**config.mk**
```make
export PLATFORM = asap7
export DESIGN_NAME = accum_cpu_controller_flat
export DESIGN_NICKNAME = d
export VERILOG_FILES = /design/src/rtl/accum_cpu_controller_if.sv /design/src/rtl/accum_cpu_controller.sv /design/src/flat_wrapper.sv
export SDC_FILE = /design/constraint.sdc
export NUM_CORES = 1
export LEC_CHECK = 0
export ABC_AREA = 1
export BUFFER_PORTS_ARGS = -buffer_cell BUFx2_ASAP7_75t_R
export CAP_MARGIN = 40
export CORE_ASPECT_RATIO = 1.75
export CORE_MARGIN = 1.5
export CORE_UTILIZATION = 35
export CORNER = BC
export DETAILED_ROUTE_END_ITERATION = 8
export GPL_TIMING_DRIVEN = 0
export PLACE_DENSITY = 0.63
export RECOVER_POWER = 50
export SYNTH_ARGS = -nofsm -noshare
export SYNTH_HDL_FRONTEND = slang
export SYNTH_SLANG_ARGS = --single-unit
```
**constraint.sdc**
```tcl
# times in ps, capacitances in fF
create_clock -name Clock -period 170 [get_ports Clock]
set_input_delay 8.5 -clock Clock [delete_from_list [all_inputs] [get_ports Clock]]
set_output_delay 8.5 -clock Clock [all_outputs]
set_load 2 [all_outputs]
```
**src/rtl/accum_cpu_controller_if.sv**
```systemverilog
// Control/status bus between the accumulator CPU controller and its datapath.
// The master side drives the datapath controls; the slave side returns RAM data and the A flags.
interface accum_cpu_controller_if #(
    parameter int ADDR_W = 5,
    parameter int DATA_W = 8
);
    logic [1:0]        Asel;
    logic              Aload;
    logic              Sub;
    logic              MemWr;
    logic [ADDR_W-1:0] RAMAddress;
    logic [DATA_W-1:0] RAM_output;
    logic              Aeq0;
    logic              Apos;

    modport master (
        output Asel,
        output Aload,
        output Sub,
        output MemWr,
        output RAMAddress,
        input  RAM_output,
        input  Aeq0,
        input  Apos
    );

    modport slave (
        input  Asel,
        input  Aload,
        input  Sub,
        input  MemWr,
        input  RAMAddress,
        output RAM_output,
        output Aeq0,
        output Apos
    );
endinterface

```
**src/rtl/accum_cpu_controller.sv**
```systemverilog
// Fetch/decode/execute sequencer for the accumulator + 32x8 RAM datapath.
// All controls are Moore outputs of state, IR and PC; Aload in INPUT also follows Enter.
module accum_cpu_controller #(
    parameter int ADDR_W   = 5,
    parameter int DATA_W   = 8,
    parameter int PC_START = 0
) (
    input  logic                  Clock,
    input  logic                  Reset,
    input  logic                  Enter,
    accum_cpu_controller_if.master dp,
    output logic                  Halt,
    output logic [2:0]            State
);
    typedef enum logic [2:0] {
        S_FETCH  = 3'b000,
        S_DECODE = 3'b001,
        S_EXEC   = 3'b010,
        S_INPUT  = 3'b011,
        S_HALT   = 3'b100
    } state_e;

    localparam logic [2:0] OP_LOAD  = 3'b000;
    localparam logic [2:0] OP_STORE = 3'b001;
    localparam logic [2:0] OP_ADD   = 3'b010;
    localparam logic [2:0] OP_SUB   = 3'b011;
    localparam logic [2:0] OP_INPUT = 3'b100;
    localparam logic [2:0] OP_JZ    = 3'b101;
    localparam logic [2:0] OP_JPOS  = 3'b110;
    localparam logic [2:0] OP_HALT  = 3'b111;

    state_e            state_q, state_d;
    logic [ADDR_W-1:0] pc_q, pc_d;
    logic [DATA_W-1:0] ir_q, ir_d;
    logic [2:0]        opcode;
    logic [ADDR_W-1:0] operand;

    assign opcode  = ir_q[DATA_W-1 -: 3];
    assign operand = ir_q[ADDR_W-1:0];
    assign State   = state_q;

    always_ff @(posedge Clock or negedge Reset) begin
        if (!Reset) begin
            state_q <= S_FETCH;
            pc_q    <= ADDR_W'(PC_START);
            ir_q    <= '0;
        end else begin
            state_q <= state_d;
            pc_q    <= pc_d;
            ir_q    <= ir_d;
        end
    end

    always_comb begin
        state_d       = state_q;
        pc_d          = pc_q;
        ir_d          = ir_q;
        dp.Asel       = 2'b00;
        dp.Aload      = 1'b0;
        dp.Sub        = 1'b0;
        dp.MemWr      = 1'b0;
        dp.RAMAddress = pc_q;
        Halt          = 1'b0;
        case (state_q)
            S_FETCH: begin
                ir_d    = dp.RAM_output;
                pc_d    = pc_q + ADDR_W'(1);
                state_d = S_DECODE;
            end
            S_DECODE: begin
                dp.RAMAddress = operand;
                if (opcode == OP_HALT) begin
                    state_d = S_HALT;
                end else if (opcode == OP_INPUT) begin
                    state_d = S_INPUT;
                end else begin
                    state_d = S_EXEC;
                end
            end
            S_EXEC: begin
                dp.RAMAddress = operand;
                state_d       = S_FETCH;
                case (opcode)
                    OP_LOAD: begin
                        dp.Asel  = 2'b10;
                        dp.Aload = 1'b1;
                    end
                    OP_STORE: dp.MemWr = 1'b1;
                    OP_ADD:   dp.Aload = 1'b1;
                    OP_SUB: begin
                        dp.Sub   = 1'b1;
                        dp.Aload = 1'b1;
                    end
                    OP_JZ:   if (dp.Aeq0) pc_d = operand;
                    OP_JPOS: if (dp.Apos) pc_d = operand;
                    default: ;
                endcase
            end
            S_INPUT: begin
                dp.Asel  = 2'b01;
                dp.Aload = Enter;
                if (Enter) state_d = S_FETCH;
            end
            S_HALT: Halt = 1'b1;
            default: state_d = S_FETCH;
        endcase
    end
endmodule

```
**src/flat_wrapper.sv**
```systemverilog
// flat-port wrapper written by rule: the top's interface ports become plain ports
module accum_cpu_controller_flat 
#(
    parameter int ADDR_W   = 5,
    parameter int DATA_W   = 8,
    parameter int PC_START = 0
)
  (Clock, Reset, Enter, Halt, State, dp_Asel, dp_Aload, dp_Sub, dp_MemWr, dp_RAMAddress, dp_RAM_output, dp_Aeq0, dp_Apos);
  accum_cpu_controller_if #(.ADDR_W(ADDR_W), .DATA_W(DATA_W)) dp_i ();
  input  logic Clock;
  input  logic Reset;
  input  logic Enter;
  output logic Halt;
  output logic [2:0] State;
  output wire logic [$bits(dp_i.Asel)-1:0] dp_Asel;
  output wire logic [$bits(dp_i.Aload)-1:0] dp_Aload;
  output wire logic [$bits(dp_i.Sub)-1:0] dp_Sub;
  output wire logic [$bits(dp_i.MemWr)-1:0] dp_MemWr;
  output wire logic [$bits(dp_i.RAMAddress)-1:0] dp_RAMAddress;
  input wire logic [$bits(dp_i.RAM_output)-1:0] dp_RAM_output;
  input wire logic [$bits(dp_i.Aeq0)-1:0] dp_Aeq0;
  input wire logic [$bits(dp_i.Apos)-1:0] dp_Apos;
  assign dp_Asel = dp_i.Asel;
  assign dp_Aload = dp_i.Aload;
  assign dp_Sub = dp_i.Sub;
  assign dp_MemWr = dp_i.MemWr;
  assign dp_RAMAddress = dp_i.RAMAddress;
  assign dp_i.RAM_output = dp_RAM_output;
  assign dp_i.Aeq0 = dp_Aeq0;
  assign dp_i.Apos = dp_Apos;
  accum_cpu_controller #(.ADDR_W(ADDR_W), .DATA_W(DATA_W), .PC_START(PC_START)) u_core (.Clock(Clock), .Reset(Reset), .Enter(Enter), .dp(dp_i), .Halt(Halt), .State(State));
endmodule
```
## After elaboration in Yosys (flattened, before gate mapping)

Index checks and enable logic that the tools add are counted.

- Register bits: 16
- Bits of input ports: 13
- Output and inout port bits: 14
- Logic and storage cells: 45

- Add/subtract/negate cells: 1
- Equal/unequal tests: 15
- Muxes and demuxes: 18
- Bitwise logic cells: 1
- Reductions and logical operators: 7

Operators by type and width:

| kind | count |
|---|---|
| case mux 5 bit (2 select lines) | 2 |
| equality test 3 bit, second input constant | 5 |
| 2-to-1 mux 5 bit | 3 |
| equality test 3 x 2 -> 1 bit, second input constant | 4 |
| case mux 3 bit (4 select lines) | 1 |
| 2-to-1 mux 1 bit | 7 |
| equality test 3 x 1 -> 1 bit, second input constant | 2 |
| logical NOT 3 bit | 2 |
| 2-to-1 mux 3 bit | 2 |
| != test 3 bit, second input constant | 2 |
| adder 5 x 1 -> 5 bit, second input constant | 1 |
| case mux 2 bit (2 select lines) | 1 |
| AND reduction 4 bit | 1 |
| != test 3 x 2 -> 1 bit, second input constant | 1 |
| OR reduction 3 bit | 1 |
| 2-to-1 mux 2 bit | 1 |
| != test 2 bit, second input constant | 1 |
| case mux 1 bit (2 select lines) | 1 |
| AND reduction 2 bit | 1 |
| nonzero test 2 bit | 1 |
| OR reduction 2 bit | 1 |
| NOT 1 bit | 1 |

## Longest topological paths before layout

Gate-level depths: netlist (run 1).

- Depth after elaboration: 4
- Mapped depth: 9
- Gate-level depth less buffers: 7

## Least setup slack after synthesis (run 1)

Ideal clock, no wire load.

- Path type: reg-to-reg
- From: register u_core.state_q[2] (netlist: u_core.State[2])
- To: register u_core.pc_q[2]
- Library setup time: 15.1 ps
- Arrival time: 148.7 ps
- Data required time: 154.9 ps
- Path slack: 6.2 ps
- Stages on the path, launching flop included: 9
- Path buffers: 1
- Period minus slack after synthesis: 163.8 ps
- Cell sequence: DFFASRHQNx1 NAND2x2 NOR2x2 INVx4 NOR2x2 AOI21x1 BUFx12f NAND2x2 OAI21x1

- Longest elaborated chain between the ends: 3
- Elaborated cells between the ends (all ways): 8
- Classes of those cells: eq/ne: 4; mux: 1; reduce/logical: 3

RTL lines:

| item | line | text |
|---|---|---|
| start, declared | accum_cpu_controller.sv:32 | `state_e state_q, state_d;` |
| start signal, assigned | accum_cpu_controller.sv:48 | `state_q <= state_d;` |
| equality test 3 x 2 -> 1 bit or logical NOT 3 bit (tied branches) | accum_cpu_controller.sv:64 | `case (state_q)` |
| != test 3 x 2 -> 1 bit (no source line) (tied with other cells) | - |  |
| AND reduction 4 bit (no source line) | - |  |
| end signal, assigned | accum_cpu_controller.sv:45 | `pc_q <= ADDR_W'(PC_START);` |
| end signal, assigned | accum_cpu_controller.sv:49 | `pc_q <= pc_d;` |
| end, declared | accum_cpu_controller.sv:33 | `logic [ADDR_W-1:0] pc_q, pc_d;` |

Parallel ways exist; a longest one is shown, timed or not.
A chain may end at the register's enable or synchronous reset.

## Worst setup path after layout (run 1)

- From: register u_core.state_q[0] (netlist: u_core.State[0])
- To: output port dp_RAMAddress[1]

- Longest elaborated chain between the ends: 3
- Elaborated cells between the ends (all ways): 4
- Classes of those cells: eq/ne: 2; mux: 1; reduce/logical: 1

RTL lines:

| item | line | text |
|---|---|---|
| equality test 3 x 1 -> 1 bit or equality test 3 x 2 -> 1 bit (tied branches) | accum_cpu_controller.sv:64 |  |
| OR reduction 2 bit (no source line) (*) | - |  |
| 2-to-1 mux 5 bit (*) | accum_cpu_controller.sv:64 |  |
| end, declared | flat_wrapper.sv:19 | `output wire logic [$bits(dp_i.RAMAddress)-1:0] dp_RAMAddress;` |

Mark *: on every way between the ends. The rest lies on a longest branch, timed or not.

==> results by group, run 1 <==
Status
  • Status: complete, but fails checks
  • Failing checks: setup timing

STA
  • Unrepaired setup endpoints after global routing: true
  • Pin slew with the least headroom to its limit: 52.5 ps
  • Crit path time final: 192 ps
  • Setup Total Neg Slack: -234 ps
  • Fin crit share: 113%
  • Slew margin rel.: 83.6%
  • Max Slew Vio Count: 0
  • Setup Skew: 2.59 ps
  • Final setup margin: -21.7 ps
  • Hold Violations, Final: 0
  • Fmax: 5220 MHz
  • Setup-failing EPs final: 14

Placement
  • Gpl congestion: 0.492
  • Port bufs: 26
  • Post-DP HPWL: 241 um

Critical path
  • Critical Path AT: 183 ps
  • Critical Path End Type: output port
  • Critical Path RT: 162 ps
  • Critical path startpoint category: register
  • Setup CP Type: reg -> out
  • Crit path max fanout: 5

GRT
  • Total GRT Usage: 4.40%
  • First-pass GRT wire length: 554 um
  • Pin count of the biggest net entering global routing: 17
  • Grt ovf: 0
  • Vias in the first global route: 1,210

Clock tree
  • H-Tree Depth: 1
  • Total CTS buffers: 3
  • Max clock buf depth: 2
  • Clock Sinks: 16
  • CTS tree: built
  • CTS root buf: BUFx2
  • Worst-skew pair later-pin latency: 33 ps
  • Worst-path clk slew: 23 ps

Floorplanning
  • Die area: 96.3 um2
  • Core area: 43.9 um2
  • Rows: 32
  • Die H: 11.9 um
  • Starting Density: 36.2%
  • Number of top-level pins: 27
  • DIE WIDTH: 8.09 um

Yosys
  • Largest cells by area after synthesis: DFFASRHQNx1, NOR2x1, AO21x1
  • Yosys warnings: 1
  • Post-synth top flop: DFFASRHQNx1
  • Number of distinct library cells after synthesis: 24
  • Number of cells produced by synthesis: 113
  • Avg Cell Area, Syn: 0.140 um2
  • Sequential area share after synthesis: 38.2%
  • Syn Std Cell Area: 15.9 um2
  • Ys async rst share: 100%
  • Post-synthesis register bit count: 16
  • Post-synth top area share: 38.2%
  • Synth area leader: DFFASRHQNx1

Route
  • Total Wirelength: 337 um
  • Routed Antenna Nets: 0
  • M2 WL: 109 um
  • DRT iter0 DRCs: 13
  • DR pass1 iterations: 2
  • Avg Vias per Cell: 4.87
  • Wire per inst: 1.33 um
  • DRC: 0
  • WL M3: 194 um
  • M4 Routed Length: 22 um
  • Vias: 1,236
  • Top layer in use: M5

Power and ir drop
  • Power Density: 58,200 nW/um2
  • Leak: 12.7 nW
  • Total Power: 0.00139 W
  • Worst IR Drop VDD: 0.0156 V

Layout
  • Area Growth Syn to Fin: 51.1%
  • Final nets: 204
  • Share of cells above drive strength 1: 48.4%
  • Inserted Diodes: 0
  • Layout fillers: 243

Job
  • Max Cap Viol: 0

Min path
  • Hold/Removal Path Class: in -> async
worst paths after layout:
check | cells past startpoint | startpoint | slack [ps] | endpoint
max in group asynchronous | 3 | Reset | 157 | u_core.ir_q[5]$_DFFE_PN0P_
min reg2reg | 2 | u_core.ir_q[0]$_DFFE_PN0P_ | 58 | u_core.ir_q[0]$_DFFE_PN0P_
min | 3 | Reset | 1 | u_core.pc_q[3]$_DFFE_PN0P_
max | 6 | u_core.State[0]$_DFFE_PN0P_ | -22 | dp_RAMAddress[1]
min in group Clock | 4 | Enter | 5 | u_core.State[1]$_DFFE_PN0P_
max reg2reg | 9 | u_core.State[2]$_DFFE_PN0P_ | -14 | u_core.pc_q[4]$_DFFE_PN0P_
sequential cells by signal (all words and copies together) (netlist names):
register	count
u_core.State	3
u_core.pc_q	5
u_core.ir_q	8
layout by cell type (no fill, tap or decap), types with 2 or more instances in the layout:
cell	count
INVx4	2
BUFx2	39
BUFx12f	2
BUFx3	19
AND3x4	2
NAND2x1	4
AND3x1	5
INVx2	2
NAND2x2	7
AO21x1	14
DFFASRHQNx1	16
XOR2x2	4
OAI21x1	5
AOI21x1	5
INVx1	10
NOR2x2	6
TIEHIx1	16
BUFx6f	3
NAND3x1	2
NOR2x1	18
OA21x2	2
cell families after synthesis:
| logic type | share of synthesized area [%] |
|---|---|
| AOI/OAI and AO/OA | 18.8 |
| and+or+nand+nor | 30.1 |
| DFF | 38.2 |
| other | 0.276 |
| buffers and inverters | 8.46 |
| xor gates and xnor gates | 4.04 |
metal layers:
metal  up-vias  global-route usage, %
M1         501                      -
M2         667                   7.63
M3          50                   10.4
M4          18                   1.51
M5           0                   1.59
M6           0                      0
M7           -                      0
cell usage after synthesis, drive strengths merged, types with 4 or more instances:
master	number
AND3	7
AO21	14
AOI21	5
BUF	4
DFFASRHQN	16
INV	14
NAND2	11
NOR2	23
OAI21	5
XOR2	4
power breakdown:
group	internal (W)	switching [W]
registers	0.000235	0.0000874
logic	0.000492	0.000482
clock network	0.0000503	0.0000476
total	0.000777	0.000617
critical path: stages (launching register included):
cell and delay (ps):
DFFASRHQNx1 57, INVx2 14, AND3x4 25, NOR2x2 15, NOR2x1 10, AO21x1 13, BUFx3 14
layout make-up:
type / count / area [um2] / share of cell area, %
multi-input combinational: 79 / 8.85 / 36.9
sequential: 16 / 6.07 / 25.3
timing repair buffer: 57 / 4.58 / 19.1
tap: 64 / 1.87 / 7.79
buffer: 4 / 0.787 / 3.28
inverter: 14 / 0.729 / 3.04
tie: 16 / 0.700 / 2.92
clock buffer: 4 / 0.394 / 1.64
stage by stage:
stage                     instance area (um2)  util [%]  std cells  setup WS [ps]  hold WS, ps
after floorplan                          16.5         -        128           6.20        -8.40
after global placement                   20.3      46.2        218         -0.781         15.4
after detailed placement                 20.3      46.2        218          -3.91         15.6
after CTS                                23.0      52.5        246          -22.9         2.82
after global routing                     24.0      54.7        254          -27.8         3.03
final                                    24.0      54.7        254          -21.7         1.34
repair_timing:
action                                  CTS  global route
setup buffers                             4             8
endpoints found under the setup margin   14            16
hold buffers                             19             0
cloned                                    1             0
resized for setup                        15             2
pin swaps                                 2             2
endpoints found under the hold margin    26             0
Power figures use the tool's default switching activity.
==> run 2, diff against run 1 <==
CORE_MARGIN = 1   (was 1.5)
==> run 2 against run 1 <==
The run still ends with setup timing unresolved. Critical path depth fell by 1. Die area fell by 20%. Sequential power about the same. Worst hold slack gained 0.67 ps. Sequential cell count unchanged. Register-to-register slack is essentially flat. Count of clock-buffer cells in the layout unchanged. Via count rose by 1.6%. First-iteration DRC count is 100% lower. Largest power group unchanged.
==> results by group, run 2 (same netlist as run 1, synthesis figures left out) <==
Layout
  • Share of cells above drive strength 1: 47.1%
  • Inserted Diodes: 0
  • Largest register FFs: 8
  • Commonest non-fill, non-tap cell in the layout: BUFx2
  • Final nets: 203
  • Top reg by flops: u_core.ir_q
  • Post-layout util: 54.7%
  • Area Growth Syn to Fin: 49.5%
  • Most frequent cells in the layout: BUFx2, NOR2x1, BUFx3

GRT
  • Vias in the first global route: 1,256
  • Grt ovf: 0
  • Pin count of the biggest net entering global routing: 17
  • Total GRT Usage: 5.43%
  • First-pass GRT wire length: 536 um

Route
  • DR pass1 iterations: 1
  • Routed Antenna Nets: 0
  • WL M3: 183 um
  • Vias: 1,256
  • Total Wirelength: 328 um
  • DRT iter0 DRCs: 0
  • Avg Vias per Cell: 4.96
  • Wire per inst: 1.30 um
  • M4 Routed Length: 15 um
  • DRC: 0
  • M2 WL: 108 um

Status
  • Status: complete, but fails checks
  • Failing checks: setup timing

Critical path
  • Critical path cell sequence: AND3x4 -> NOR2x2 -> NOR2x1 -> AO21x1 -> BUFx3
  • Critical Path RT: 162 ps
  • Critical Path AT: 186 ps
  • Critical path startpoint category: register
  • Reg-to-reg critical path startpoint: u_core.State[2]$_DFFE_PN0P_
  • Critical Path End Type: output port
  • Worst R2R Path Depth: 9
  • Setup CP Type: reg -> out
  • Crit path max fanout: 5
  • FF-to-FF End: u_core.pc_q[4]$_DFFE_PN0P_
  • Max stage delay on crit path: 61 ps
  • Cell family with most CP delay: flip-flops
  • Reg-to-reg slack, setup: -14 ps
  • Buffers plus inverters on the worst setup path: 1
  • Slowest-stage cell, CP: DFFASRHQNx1

Clock tree
  • Max clock buf depth: 2
  • Worst-skew pair later-pin latency: 33 ps
  • CTS root buf: BUFx2
  • Clock Sinks: 16
  • CTS tree: built
  • Worst-path clk slew: 22 ps
  • Total CTS buffers: 3
  • H-Tree Depth: 1

STA
  • Fmax: 5140 MHz
  • Final setup margin: -24.6 ps
  • Pin slew with the least headroom to its limit: 53.6 ps
  • Crit path time final: 195 ps
  • Fin crit share: 114%
  • Setup Total Neg Slack: -249 ps
  • Setup Skew: 2.80 ps
  • Slew margin rel.: 83.2%
  • Max Slew Vio Count: 0
  • Hold Violations, Final: 0
  • Setup-failing EPs final: 14
  • Unrepaired setup endpoints after global routing: true

Min path
  • Hold/Removal Path Class: in -> async

Floorplanning
  • Die H: 10.9 um
  • Starting Density: 36.6%
  • Core area: 43.4 um2
  • DIE WIDTH: 7.09 um
  • Number of top-level pins: 27
  • Rows: 32
  • Die area: 77.3 um2

Placement
  • Post-DP HPWL: 233 um
  • Port bufs: 26
  • Place WS: -3.44 ps
  • Gpl congestion: 0.491

Power and ir drop
  • Power Density: 58,100 nW/um2
  • Leak: 12.4 nW
  • Total Power: 0.00138 W
  • Worst IR Drop VDD: 0.0217 V

Job
  • Max Cap Viol: 0
run 2: cell types whose count changed in the layout (fill, tap and decap cells not counted):
cell	delta
AND3x1	+1
NOR2x1	+1
BUFx3	-2
AND3x4	-1
BUFx4	+1
NOR2x2	-1
run 2: through the flow:
step,hold slack [ps],cell area [um2],instances
5_1_grt,1.77,23.7,253
4_1_cts,2.38,22.9,246
3_5_place_dp,15.4,20.3,218
6_report,2.01,23.7,253
3_3_place_gp,15.6,20.3,218
2_1_floorplan,-8.40,16.5,128
run 2: tightest hold or removal path: stages:
cell and delay [ps]:
BUFx2 10, BUFx2 12, BUFx2 30
run 2: area by class of cell:
type	count	area, um2
multi-input combinational	79	8.68
inverter	14	0.729
fill	245	19.7
timing repair buffer	56	4.51
sequential	16	6.07
tap	64	1.87
buffer	4	0.787
tie	16	0.700
clock buffer	4	0.394
run 2: how the worst max path moves through the flow:
| stage | slack (ps) | to | from | cells after the start |
|---|---|---|---|---|
| 3_5_place_dp | -3 | u_core.pc_q[4]$_DFFE_PN0P_ | u_core.State[2]$_DFFE_PN0P_ | 8 |
| 2_1_floorplan | 6 | u_core.pc_q[2]$_DFFE_PN0P_ | u_core.State[2]$_DFFE_PN0P_ | 8 |
| 6_report | -25 | dp_RAMAddress[4] | u_core.State[1]$_DFFE_PN0P_ | 5 |
| 3_3_place_gp | -0.2 | u_core.pc_q[3]$_DFFE_PN0P_ | u_core.State[2]$_DFFE_PN0P_ | 8 |
| 4_1_cts | -26 | dp_RAMAddress[4] | u_core.State[0]$_DFFE_PN0P_ | 6 |
| 5_1_grt | -31 | dp_RAMAddress[4] | u_core.State[2]$_DFFE_PN0P_ | 6 |
run 2: per-layer routing:
layer	global-route usage (%)	share of wire (%)
M2	9.45	33
M7	0	0
M5	3.50	6.4
M3	11.9	56
M6	0	0
M4	1.36	4.6
run 2: report_power, final:
group          internal, W  switching (W)  total (W)
clock network    0.0000503      0.0000474  0.0000976
registers         0.000235      0.0000901   0.000325
logic             0.000484       0.000471   0.000955
total             0.000769       0.000608    0.00138
run 2: what timing repair did:
item                                    CTS  global route
pin swaps                                 3             2
setup buffers                             4             7
gates resized for setup                  14             1
hold buffers                             19             0
hold endpoints to repair                 26             0
cloned                                    1             1
endpoints found under the setup margin   14            15
